**config.mk**
```make
export PLATFORM = ihp-sg13g2
export DESIGN_NAME = seq_counter_fsm
export DESIGN_NICKNAME = d
export VERILOG_FILES = /design/src/rtl/seq_counter_pkg.sv /design/src/rtl/seq_bin2gray.sv /design/src/rtl/seq_counter_fsm.sv
export SDC_FILE = /design/constraint.sdc
export NUM_CORES = 1
export LEC_CHECK = 0
export BUFFER_PORTS_ARGS = -buffer_cell sg13g2_buf_2
export CAP_MARGIN = 40
export CORE_AREA = 20 20 83 86
export CTS_CLUSTER_SIZE = 7
export DETAILED_ROUTE_END_ITERATION = 10
export DIE_AREA = 0 0 103 106
export GPL_ROUTABILITY_DRIVEN = 0
export GPL_TIMING_DRIVEN = 1
export MAX_ROUTING_LAYER = Metal4
export PLACE_DENSITY_LB_ADDON = 0.25
export SYNTH_ARGS = -nofsm -noshare
export SYNTH_HDL_FRONTEND = slang
export SYNTH_SLANG_ARGS = --single-unit
```
**constraint.sdc**
```tcl
create_clock -name clk -period 2.6 [get_ports clk]
set_input_delay 0.39 -clock clk [delete_from_list [all_inputs] [get_ports clk]]
set_output_delay 0.39 -clock clk [all_outputs]
set_load 0.03 [all_outputs]
```
**src/rtl/seq_counter_pkg.sv**
```systemverilog
// seq_counter_pkg: shared state/mode encodings for seq_counter_fsm
package seq_counter_pkg;
  typedef enum logic [1:0] {
    S_IDLE  = 2'd0,
    S_RUN   = 2'd1,
    S_PAUSE = 2'd2,
    S_DONE  = 2'd3
  } state_t;
  typedef enum logic [1:0] {
    M_WRAP     = 2'd0,
    M_ONESHOT  = 2'd1,
    M_PINGPONG = 2'd2,
    M_RSVD     = 2'd3
  } mode_t;
  localparam logic [1:0] ST_IDLE  = 2'd0;
  localparam logic [1:0] ST_RUN   = 2'd1;
  localparam logic [1:0] ST_PAUSE = 2'd2;
  localparam logic [1:0] ST_DONE  = 2'd3;
endpackage

```
**src/rtl/seq_bin2gray.sv**
```systemverilog
// seq_bin2gray: combinational binary-to-Gray converter (bin -> gray, WIDTH bits), built with SEQ_COUNTER_GRAY_OUT_EN
`ifdef SEQ_COUNTER_GRAY_OUT_EN
module seq_bin2gray #(
  parameter int WIDTH = 3
) (
  input  logic [WIDTH-1:0] bin,
  output logic [WIDTH-1:0] gray
);
  assign gray = bin ^ (bin >> 1);
endmodule
`endif

```
**src/rtl/seq_counter_fsm.sv**
```systemverilog
// seq_counter_fsm: start/stop/pause counter FSM (wrap/oneshot/pingpong); ports clk, rst, start, stop, en, dir, mode, load, load_val -> count, state_o, tc, busy, and gray when SEQ_COUNTER_GRAY_OUT_EN is defined
module seq_counter_fsm
  import seq_counter_pkg::*;
#(
  parameter int WIDTH   = 3,
  parameter int MODULUS = 8
) (
  input  logic             clk,
  input  logic             rst,
  input  logic             start,
  input  logic             stop,
  input  logic             en,
  input  logic             dir,
  input  logic [1:0]       mode,
  input  logic             load,
  input  logic [WIDTH-1:0] load_val,
  output logic [WIDTH-1:0] count,
  output logic [1:0]       state_o,
  output logic             tc,
  output logic             busy
`ifdef SEQ_COUNTER_GRAY_OUT_EN
  ,output logic [WIDTH-1:0] gray
`endif
);
  localparam logic [WIDTH-1:0] MAXV = WIDTH'(MODULUS - 1);
  state_t           state, state_n;
  logic [WIDTH-1:0] count_n, inc, dec, step, clamp;
  logic             tc_n, pp_dir, pp_dir_n, pp_valid, pp_valid_n;
  logic             is_pp, is_one, d, at_min, at_max, entry, reload, stepping;
  logic             wrap_tc, end_hit, pp_hit, step_tc, pp_flag;
  // pp_valid marks pp_dir as meaningful; outside PINGPONG it drops so a
  // mid-RUN switch into PINGPONG picks up the live dir input
  always_comb begin
    is_pp      = mode == M_PINGPONG;
    is_one     = mode == M_ONESHOT;
    d          = (is_pp && pp_valid) ? pp_dir : dir;
    at_min     = count == '0;
    at_max     = count == MAXV;
    inc        = count + WIDTH'(1);
    dec        = count - WIDTH'(1);
    clamp      = (32'(load_val) >= MODULUS) ? MAXV : load_val;
    step       = is_pp  ? (d ? (at_min ? inc : dec) : (at_max ? dec : inc)) :
                 is_one ? (d ? (at_min ? count : dec) : (at_max ? count : inc)) :
                          (d ? (at_min ? MAXV : dec) : (at_max ? '0 : inc));
    wrap_tc    = d ? at_min : at_max;
    end_hit    = d ? (step == '0) : (step == MAXV);
    pp_hit     = (step == '0) || (step == MAXV);
    pp_flag    = (step == '0) ? 1'b0 : (step == MAXV) ? 1'b1 : d;
    step_tc    = is_pp ? pp_hit : is_one ? end_hit : wrap_tc;
    entry      = state != S_RUN && start && !stop;
    reload     = entry && state != S_PAUSE;
    stepping   = state == S_RUN && !stop && en && !load;
    state_n    = rst ? S_IDLE :
                 (state == S_RUN && stop) ? S_PAUSE :
                 (state == S_PAUSE && stop) ? S_IDLE :
                 entry ? S_RUN :
                 (stepping && is_one && end_hit) ? S_DONE : state;
    count_n    = rst ? '0 :
                 load ? clamp :
                 (state == S_PAUSE && stop) ? '0 :
                 reload ? (dir ? MAXV : '0) :
                 stepping ? step : count;
    tc_n       = !rst && stepping && step_tc;
    pp_dir_n   = rst ? 1'b0 : entry ? dir : (stepping && is_pp) ? pp_flag : pp_dir;
    pp_valid_n = !rst && is_pp && (entry || pp_valid || stepping);
  end
  always_ff @(posedge clk) begin
    state    <= state_n;
    count    <= count_n;
    tc       <= tc_n;
    pp_dir   <= pp_dir_n;
    pp_valid <= pp_valid_n;
  end
  assign state_o = state;
  assign busy    = state == S_RUN || state == S_PAUSE;
`ifdef SEQ_COUNTER_GRAY_OUT_EN
  logic [WIDTH-1:0] gray_n;
  seq_bin2gray #(.WIDTH(WIDTH)) u_b2g (.bin(count_n), .gray(gray_n));
  always_ff @(posedge clk) gray <= rst ? '0 : gray_n;
`endif
endmodule

```
==> results of run 1 <==
## report_power, final
group | switching [mW] | internal, mW
Combinational | 0.0453 | 0.0292
Sequential | 0.00678 | 0.174
Clock | 0.0289 | 0.0229
Total | 0.0810 | 0.226
## final cells by class
type | count | area [sq um]
tie | 8 | 58.06
inverter | 8 | 43.55
multi-input combinational | 85 | 847.3
timing repair buffer | 22 | 192.3
clock buffer | 3 | 27.22
sequential | 8 | 391.9
fill | 265 | 2214
## worst register-to-register path: cells and delay by family (launching register included)
kind            cells  stage delay, ns
compound gates      4            0.65
flops               1            0.21
simple gates        2            0.21
## through the flow
step	cells	utilization
global route	134	0.4135
global placement	131	0.4063
CTS	134	0.4135
detailed placement	131	0.4063
finish	134	0.4135
floorplan	113	-
## registers in the layout, indices dropped and copies added, names as in the netlist
register	count
count	3
state_o	2
pp_dir	1
pp_valid	1
tc	1
## metal layers
layer,up-vias,part of all wire
Metal5,-,0
Metal2,396,0.54
Metal4,0,0.020
Metal3,11,0.44
Metal1,436,-
## synthesized netlist by cell type, drive strengths merged, types with 2 or more instances
master and count:
nor4 3, nor2b 4, nor3 6, buf 4, a221oi 5, dfrbpq 8, nor2 8, or2 3
a22oi 3, mux2 2, a21oi 9, nand3b 4, a21o 2, nand2 8, o21ai 15, nand3 5
nand2b 2, inv 8
## kinds of logic after synthesis
family,count (synthesis),synth area share
other cells,1,0.005465
flops,8,0.2951
compound gates,34,0.2622
simple gates,47,0.3265
buf+inv,12,0.06148
mux,2,0.02732
xor+xnor,2,0.02186
## path summary, 6_finish.rpt
| check | from | to | slack [ns] | cells past startpoint |
|---|---|---|---|---|
| max reg2reg | pp_valid$_DFF_P_ | pp_dir$_SDFFE_PP0P_ | 1.39 | 6 |
| min reg2reg | pp_dir$_SDFFE_PP0P_ | pp_dir$_SDFFE_PP0P_ | 0.39 | 2 |
| max | mode[0] | pp_dir$_SDFFE_PP0P_ | 1.26 | 7 |
| min | rst | state_o[0]$_SDFFE_PP0P_ | 0.39 | 2 |
==> flow_summary_export.csv, run 1 <==
group,metric,value,unit
global_route,antenna_found_initial,0,
min_path,hold_class,"input pin to flop",
timing,tightest_slew,0.2771,ns
die,start_util,0.3519,
drt,wl_per_cell,21.85,microns
cts,cts_tree,"built",
placed_design,io_buffers,18,
yosys,ys_warn_count,1,
job,maxCapViolations,0,
finish,fin_area,1560,sq um
finish,most-common-layout-cells,"buf_2, o21ai_1, a21oi_1",
cts,postCtsSetupRepairBufs,0,
finish,drive_gt1_frac,0.1716,
drt,wl_metal2,1569,microns
cts,numClockSinks,8,
drt,via_count,843,
die,die_h,106,microns
cts,cts.clk_slew.worst_paths,0.06,ns
power_and_ir_drop,p_per_area,197.0,nW/um^2
die,num_rows,16,
yosys,synth_area_per_cell,12.53,sq um
drt,routed-wl-metal3,1300,microns
worst_setup_path,path_delay_family,"compound AO/OA/AOI/OAI gates",
worst_setup_path,critPathCaptureType,"flop",
yosys,ys_ff_latch,8,
yosys,synth_largest_area_cell,"dfrbpq_1",
timing,setup_violations,0,
timing,rsz0062_at_grt,"no",
timing,skew,0.006147,ns
placed_design,hpwl,2385,microns
timing,fmax,748.9,MHz
timing,finalMaxSlewViolations,0,
worst_setup_path,cp_common_cell,"a221oi_1",
timing,worst_slack,1.265,ns
yosys,synth_top_area_frac,0.2951,
global_route,grt_busiest_layer,"Metal2",
yosys,ys_seq_area_frac,0.2951,
cts,h-tree-depth,1,
timing,holdWs,0.3919,ns
power_and_ir_drop,peakVddDrop,1.330,mV
finish,area_growth,17.49,%
finish,layout_commonest_cell,"buf_2",
placed_design,dpl_cell_area,1533,sq um
timing,drv_fanout,0,
yosys,syn_area,1328,sq um
worst_setup_path,start_kind,"input pin",
placed_design,dp_worst_setup_slack,1.119,ns
power_and_ir_drop,power.total,0.3074,mW
timing,period_share,0.5136,
global_route,grt.total_usage,0.05319,
cts,clock_path_buffers,2,
drt,ant_nets,0,
global_route,grt_max_degree,9,
finish,insertedDiodeCount,0,
worst_setup_path,cp.arrival,1.35,ns
timing,post-route-min-period,1.335,ns
worst_setup_path,cp_slowest_cell,"a22oi_1",
power_and_ir_drop,p_leak,138.8,nW
drt,metal4WireLength,58,microns
worst_setup_path,critPathBufInv,1,
global_route,use_metal2,0.09793,
yosys,yosys-top-cells-area,"dfrbpq_1, o21ai_1, a21oi_1",
timing,relSlewSlack,0.8895,
cts,cts_root_buf,"buf_2",
worst_setup_path,cpPeakStageDelay,0.27,ns
global_route,grt_pass1_wl,4708,microns
worst_setup_path,worstPathMaxFanout,6,
cts,insertion_delay,0.15,ns
cts,cts_buffers,3,
timing,hold_viol_final,0,
drt,dr.pass1.iters,4,
yosys,synthCells,106,
timing,finalSetupTns,0,ns
yosys,synth_top_flop_cell,"dfrbpq_1",
worst_setup_path,worstSetupPathType,"input pin to flop",
die,fp.coreArea,3774,sq um
worst_setup_path,cp_cell_sequence,"buf_2 > nand3b_1 > a22oi_1 > nor2_2 > a221oi_1 > o21ai_1 > a221oi_1",
finish,layout.nets,148,
global_route,grt_overflow,0,
run_status,outcome,"finished, final reports clean",
drt,routed_wirelength,2928,microns
die,die_area,10920,sq um
drt,drc,0,
drt,dr.first_iter.drc_count,48,
die,fp.dieW,103,microns
global_route,use_metal3,0.05925,
global_route,grt_pass1_vias,838,
cts,ctsHoldBuffers,0,
worst_setup_path,cp.required,2.61,ns
die,taps,0,
die,io_pins,19,
drt,vias_per_cell,6.291,
global_route,use_metal4,0,
cts,cts_resized,0,
yosys,ys_types,29,
No activity file was read; power rests on OpenSTA's default activity.
==> run 2, diff against run 1 <==
--- a/config.mk
+++ b/config.mk
@@ -5,6 +5,7 @@
 export SDC_FILE = /design/constraint.sdc
 export NUM_CORES = 1
 export LEC_CHECK = 0
+export ABC_AREA = 1
 export BUFFER_PORTS_ARGS = -buffer_cell sg13g2_buf_2
 export CAP_MARGIN = 40
 export CORE_AREA = 20 20 83 86
==> constraint.sdc (replaced) <==
create_clock -name clk -period 1.4 [get_ports clk]
set_input_delay 0.21 -clock clk [delete_from_list [all_inputs] [get_ports clk]]
set_output_delay 0.21 -clock clk [all_outputs]
set_load 0.03 [all_outputs]
==> flow_summary_export.csv, run 2 <==
group,metric,value,unit
timing,tightest_slew,0.2087,ns
global_route,grt_pass1_wl,4651,microns
cts,ctsHoldBuffers,0,
worst_setup_path,rrSetupSlack,0.04,ns
global_route,antenna_found_initial,0,
timing,drv_fanout,0,
die,die_area,10920,sq um
worst_setup_path,worstSetupPathType,"flop to flop",
die,taps,0,
global_route,grt_overflow,0,
yosys,synth_largest_area_cell,"dfrbpq_1",
power_and_ir_drop,power.total,0.6196,mW
yosys,synth_comb_area_leader,"simple AND/OR/NAND/NOR gates",
drt,dr.first_iter.drc_count,28,
yosys,syn_area,1261,sq um
drt,vias_per_cell,5.292,
timing,skew,0.006549,ns
cts,cts_root_buf,"buf_2",
yosys,synth_top_area_frac,0.3108,
power_and_ir_drop,p_per_area,380.3,nW/um^2
yosys,synth_most_common_cell,"nand2_1",
yosys,ys_types,20,
finish,nFillCells,251,
placed_design,dpl_cell_area,1577,sq um
finish,fin_area,1629,sq um
drt,via_count,815,
finish,top_register,"count",
timing,hold_viol_final,0,
worst_setup_path,cp.required,1.44,ns
finish,utilization,0.4317,
global_route,grt_pass1_vias,848,
drt,dr.pass1.iters,4,
die,die_h,106,microns
die,start_util,0.3341,
worst_setup_path,reg2reg_from,"pp_valid$_DFF_P_",
finish,drive_gt1_frac,0.2597,
die,num_rows,16,
global_route,grt_max_degree,9,
worst_setup_path,critPathCaptureType,"flop",
min_path,hold_class,"input pin to flop",
power_and_ir_drop,p_leak,139.3,nW
finish,area_growth,29.21,%
drt,wl_per_cell,17.32,microns
finish,stdcell_count,154,
min_path,min_from,"rst",
yosys,synthCells,111,
die,fp.dieW,103,microns
timing,relSlewSlack,0.9168,
power_and_ir_drop,peakVddDrop,2.093,mV
min_path,hold_path_end,"pp_dir$_SDFFE_PP0P_",
timing,worst_slack,0.03548,ns
worst_setup_path,r2r_end,"state_o[0]$_SDFFE_PP0P_",
cts,numClockSinks,8,
worst_setup_path,cp.arrival,1.40,ns
timing,period_share,0.9747,
cts,insertion_delay,0.16,ns
yosys,ys_ff_latch,8,
power_and_ir_drop,combPwrFrac,0.296,
placed_design,hpwl,2298,microns
yosys,synth_xor_area_frac,0,
worst_setup_path,worstPathMaxFanout,8,
yosys,yosys-top-cells-area,"dfrbpq_1, nand2_1, nand3_1",
yosys,synth_simple_gate_area_frac,0.4547,
run_status,outcome,"finished, final reports clean",
timing,setup_violations,0,
drt,ant_nets,0,
worst_setup_path,start_kind,"flop",
placed_design,dp.cells,150,
timing,holdWs,0.2073,ns
yosys,ys_seq_area_frac,0.3108,
cts,cts_tree,"built",
cts,h-tree-depth,1,
finish,layout_commonest_cell,"buf_2",
yosys,ys_warn_count,1,
power_and_ir_drop,seqPwrFrac,0.553,
power_and_ir_drop,netSwitchingFraction,0.2806,
cts,clock_path_buffers,2,
power_and_ir_drop,clkPwrFrac,0.151,
drt,drc,0,
yosys,synth_area_per_cell,11.36,sq um
power_and_ir_drop,internal-power,0.4456,mW
drt,routed_wirelength,2668,microns
yosys,synth_top_flop_cell,"dfrbpq_1",
timing,fmax,732.9,MHz
yosys,muxShareOfSynthArea,0,
job,maxCapViolations,0,
finish,most-common-layout-cells,"buf_2, inv_1, nand2_1",
cts,cts_buffers,3,
die,io_pins,19,
min_path,holdPathStages,2,
worst_setup_path,reg2reg_depth,13,
global_route,grt.total_usage,0.05468,
yosys,synth_common_cells,"nand2_1, inv_1, nand3_1, nor2_1, a21oi_1",
die,fp.coreArea,3774,sq um
power_and_ir_drop,switchingPower,0.1739,mW
finish,insertedDiodeCount,0,
timing,rsz0062_at_grt,"yes",
finish,largest_reg_flops,3,
timing,finalMaxSlewViolations,0,
finish,layout.nets,168,
cts,cts.clk_slew.worst_paths,0.05,ns
placed_design,io_buffers,18,
timing,post-route-min-period,1.365,ns
placed_design,dp_worst_setup_slack,-0.07808,ns
yosys,synth_compound_area_frac,0.1324,
timing,finalSetupTns,0,ns
[run 2: layout make-up]
class,instances,area (sq um),area share
multi-input combinational,82,756.6,0.4644
clock buffer,3,27.22,0.01670
timing repair buffer,33,272.2,0.1670
inverter,20,121.6,0.07461
sequential,8,393.7,0.2416
tie,8,58.06,0.03563
[run 2: timing repair]
item,in CTS,in global routing
setup buffers,0,2
endpoints found under the hold margin,0,0
pin swaps,1,3
setup endpoints to repair,1,4
gates resized for setup,0,5
[run 2: worst max-delay path by stage]
stage                                startpoint                       to  cells past startpoint
after floorplan           count[0]$_SDFFE_PP0P_  state_o[0]$_SDFFE_PP0P_                     13
after global placement                  mode[1]  state_o[1]$_SDFFE_PP0P_                     14
after detailed placement                mode[0]  state_o[1]$_SDFFE_PP0P_                     16
after CTS                      pp_valid$_DFF_P_  state_o[0]$_SDFFE_PP0P_                     14
after global routing           pp_valid$_DFF_P_  state_o[0]$_SDFFE_PP0P_                     14
final                          pp_valid$_DFF_P_  state_o[0]$_SDFFE_PP0P_                     13
[run 2: layer usage]
| layer | routed length (microns) | up-vias | GRT usage | part of all wire |
|---|---|---|---|---|
| Metal5 | 0 | - | - | 0 |
| Metal4 | 74 | 0 | 0 | 0.028 |
| Metal3 | 1195 | 20 | 0.06057 | 0.45 |
| Metal2 | 1397 | 348 | 0.1011 | 0.52 |
| Metal1 | - | 447 | - | - |
[run 2: logic make-up (layout without fill, tap and decap cells)]
logic type | after synthesis | count (layout)
buf+inv | 20 | 56
compound gates | 16 | 16
other cells | 1 | 8
simple gates | 66 | 66
flops | 8 | 8
[run 2: power groups by stage]
stage | Combinational, mW | Clock, mW | Sequential [mW]
floorplan | 0.102 | 0 | 0.358
global placement | 0.176 | 0 | 0.347
detailed placement | 0.178 | 0 | 0.347
CTS | 0.179 | 0.100 | 0.342
global route | 0.206 | 0.114 | 0.343
finish | 0.184 | 0.0934 | 0.343
[run 2: critical path, stage by stage (launching register included)]
cell and delay (ns):
dfrbpq_2 0.20, nand3_1 0.08, nand2_1 0.06, nand2_2 0.13
nand2b_1 0.07, o21ai_1 0.08, nand2_1 0.08, nor2b_2 0.12
nand2_2 0.06, a21oi_2 0.08, nand3_1 0.11, nand3_1 0.07
nand2_2 0.05, nor2_2 0.04
==> run 3, diff against run 2 <==
--- a/config.mk
+++ b/config.mk
@@ -5,7 +5,6 @@
 export SDC_FILE = /design/constraint.sdc
 export NUM_CORES = 1
 export LEC_CHECK = 0
-export ABC_AREA = 1
 export BUFFER_PORTS_ARGS = -buffer_cell sg13g2_buf_2
 export CAP_MARGIN = 40
 export CORE_AREA = 20 20 83 86
==> flow_summary_export.csv, run 3 (synthesis gave the netlist of run 1 again) <==
group,metric,value,unit
run_status,outcome,"finished, final reports clean",
finish,fin_area,1575,sq um
timing,period_share,0.8700,
global_route,grt_overflow,0,
placed_design,dp_worst_setup_slack,0.09860,ns
timing,post-route-min-period,1.218,ns
die,start_util,0.3519,
global_route,grt_pass1_wl,4888,microns
finish,insertedDiodeCount,0,
min_path,hold_path_end,"state_o[0]$_SDFFE_PP0P_",
worst_setup_path,critPathCaptureType,"flop",
finish,stdcell_count,136,
finish,drive_gt1_frac,0.1691,
worst_setup_path,rrSetupSlack,0.18,ns
finish,layout_commonest_cell,"buf_2",
die,fp.dieW,103,microns
cts,ctsHoldBuffers,0,
finish,most-common-layout-cells,"buf_2, o21ai_1, a21oi_1",
worst_setup_path,crit_start,"pp_valid$_DFF_P_",
min_path,hold_class,"input pin to flop",
worst_setup_path,worstSetupPathType,"flop to flop",
timing,tightest_slew,0.2683,ns
timing,drv_fanout,0,
cts,postCtsSetupRepairBufs,0,
cts,numClockSinks,8,
power_and_ir_drop,p_per_area,363.6,nW/um^2
drt,dr.pass1.iters,4,
min_path,min_from,"rst",
cts,cts_tree,"built",
cts,cts_buffers,3,
die,num_rows,16,
timing,fmax,821.0,MHz
timing,finalMaxSlewViolations,0,
drt,wl_per_cell,21.40,microns
global_route,grt_max_degree,9,
power_and_ir_drop,p_leak,139.0,nW
timing,skew,0.001265,ns
finish,top_register,"count",
finish,utilization,0.4173,
global_route,antenna_found_initial,0,
min_path,holdPathStages,2,
global_route,grt.total_usage,0.05536,
drt,vias_per_cell,6.176,
worst_setup_path,r2r_end,"pp_dir$_SDFFE_PP0P_",
worst_setup_path,reg2reg_depth,6,
drt,via_count,840,
die,io_pins,19,
worst_setup_path,reg2reg_from,"pp_valid$_DFF_P_",
placed_design,dpl_cell_area,1548,sq um
finish,largest_reg_flops,3,
cts,insertion_delay,0.15,ns
power_and_ir_drop,peakVddDrop,2.298,mV
global_route,grt_pass1_vias,876,
drt,routed_wirelength,2910,microns
cts,cts_resized,0,
cts,cts.clk_slew.worst_paths,0.06,ns
finish,area_growth,18.58,%
finish,layout.nets,150,
placed_design,io_buffers,18,
die,taps,0,
timing,rsz0062_at_grt,"no",
job,maxCapViolations,0,
timing,worst_slack,0.1819,ns
die,fp.coreArea,3774,sq um
placed_design,hpwl,2440,microns
timing,hold_viol_final,0,
timing,relSlewSlack,0.8930,
worst_setup_path,cp.required,1.42,ns
drt,drc,0,
worst_setup_path,start_kind,"flop",
worst_setup_path,worstPathMaxFanout,6,
drt,ant_nets,0,
cts,cts_root_buf,"buf_2",
timing,finalSetupTns,0,ns
cts,h-tree-depth,1,
cts,clock_path_buffers,2,
timing,setup_violations,0,
finish,nFillCells,264,
die,die_area,10920,sq um
drt,dr.first_iter.drc_count,34,
die,die_h,106,microns
placed_design,dp.cells,133,
worst_setup_path,cp.arrival,1.24,ns
## run 3: changes by cell type in the layout (fill, tap and decap cells not counted), moves of 5 or more
cell and delta:
o21ai_1 +12, buf_1 -9, inv_1 -9, nand2_1 -9
nand2_2 -8, nand3_1 -7, nor2_1 -5
## run 3: worst max path at each step
stage,end,slack (ns),depth (start not counted)
2_1_floorplan,count[1]$_SDFFE_PP0P_,0.28,7
3_5_place_dp,pp_dir$_SDFFE_PP0P_,0.1,7
3_3_place_gp,pp_dir$_SDFFE_PP0P_,0.14,7
5_1_grt,pp_dir$_SDFFE_PP0P_,0.10,6
4_1_cts,pp_dir$_SDFFE_PP0P_,0.19,6
6_report,pp_dir$_SDFFE_PP0P_,0.18,6
## run 3: power by group
group | total [mW] | switching (mW) | internal [mW]
Combinational | 0.140 | 0.0845 | 0.0554
Sequential | 0.335 | 0.0119 | 0.323
Clock | 0.0973 | 0.0546 | 0.0426
## run 3: per-layer routing
metal   GRT usage  vias up  routed length, microns
Metal3    0.05925       23                    1249
Metal4          0        0                     122
Metal2     0.1053      375                    1538
Metal1          -      442                       -
Metal5          -        -                       0
## run 3: area by class of cell
| class | instances | area, sq um | area share |
|---|---|---|---|
| clock buffers | 3 | 27.22 | 0.01728 |
| inverters | 8 | 43.55 | 0.02765 |
| multi-input cells | 85 | 847.3 | 0.5380 |
| flip-flops and latches | 8 | 391.9 | 0.2488 |
| tie cells | 8 | 58.06 | 0.03687 |
| repair buffers | 24 | 206.8 | 0.1313 |
## run 3: critical path: stages, from the launching register on
cell and delay [ns]:
dfrbpq_1 0.22, nand3b_1 0.13, a22oi_1 0.26, nor2_2 0.09
a221oi_1 0.17, o21ai_1 0.09, a221oi_1 0.13
## run 3: metrics by stage
| stage | hold slack (ns) | power (mW) |
|---|---|---|
| floorplan | 0.2627 | 0.4324 |
| global placement | 0.3526 | 0.4793 |
| detailed placement | 0.3659 | 0.4798 |
| CTS | 0.2079 | 0.5778 |
| global route | 0.2044 | 0.6036 |
| finish | 0.2101 | 0.5726 |
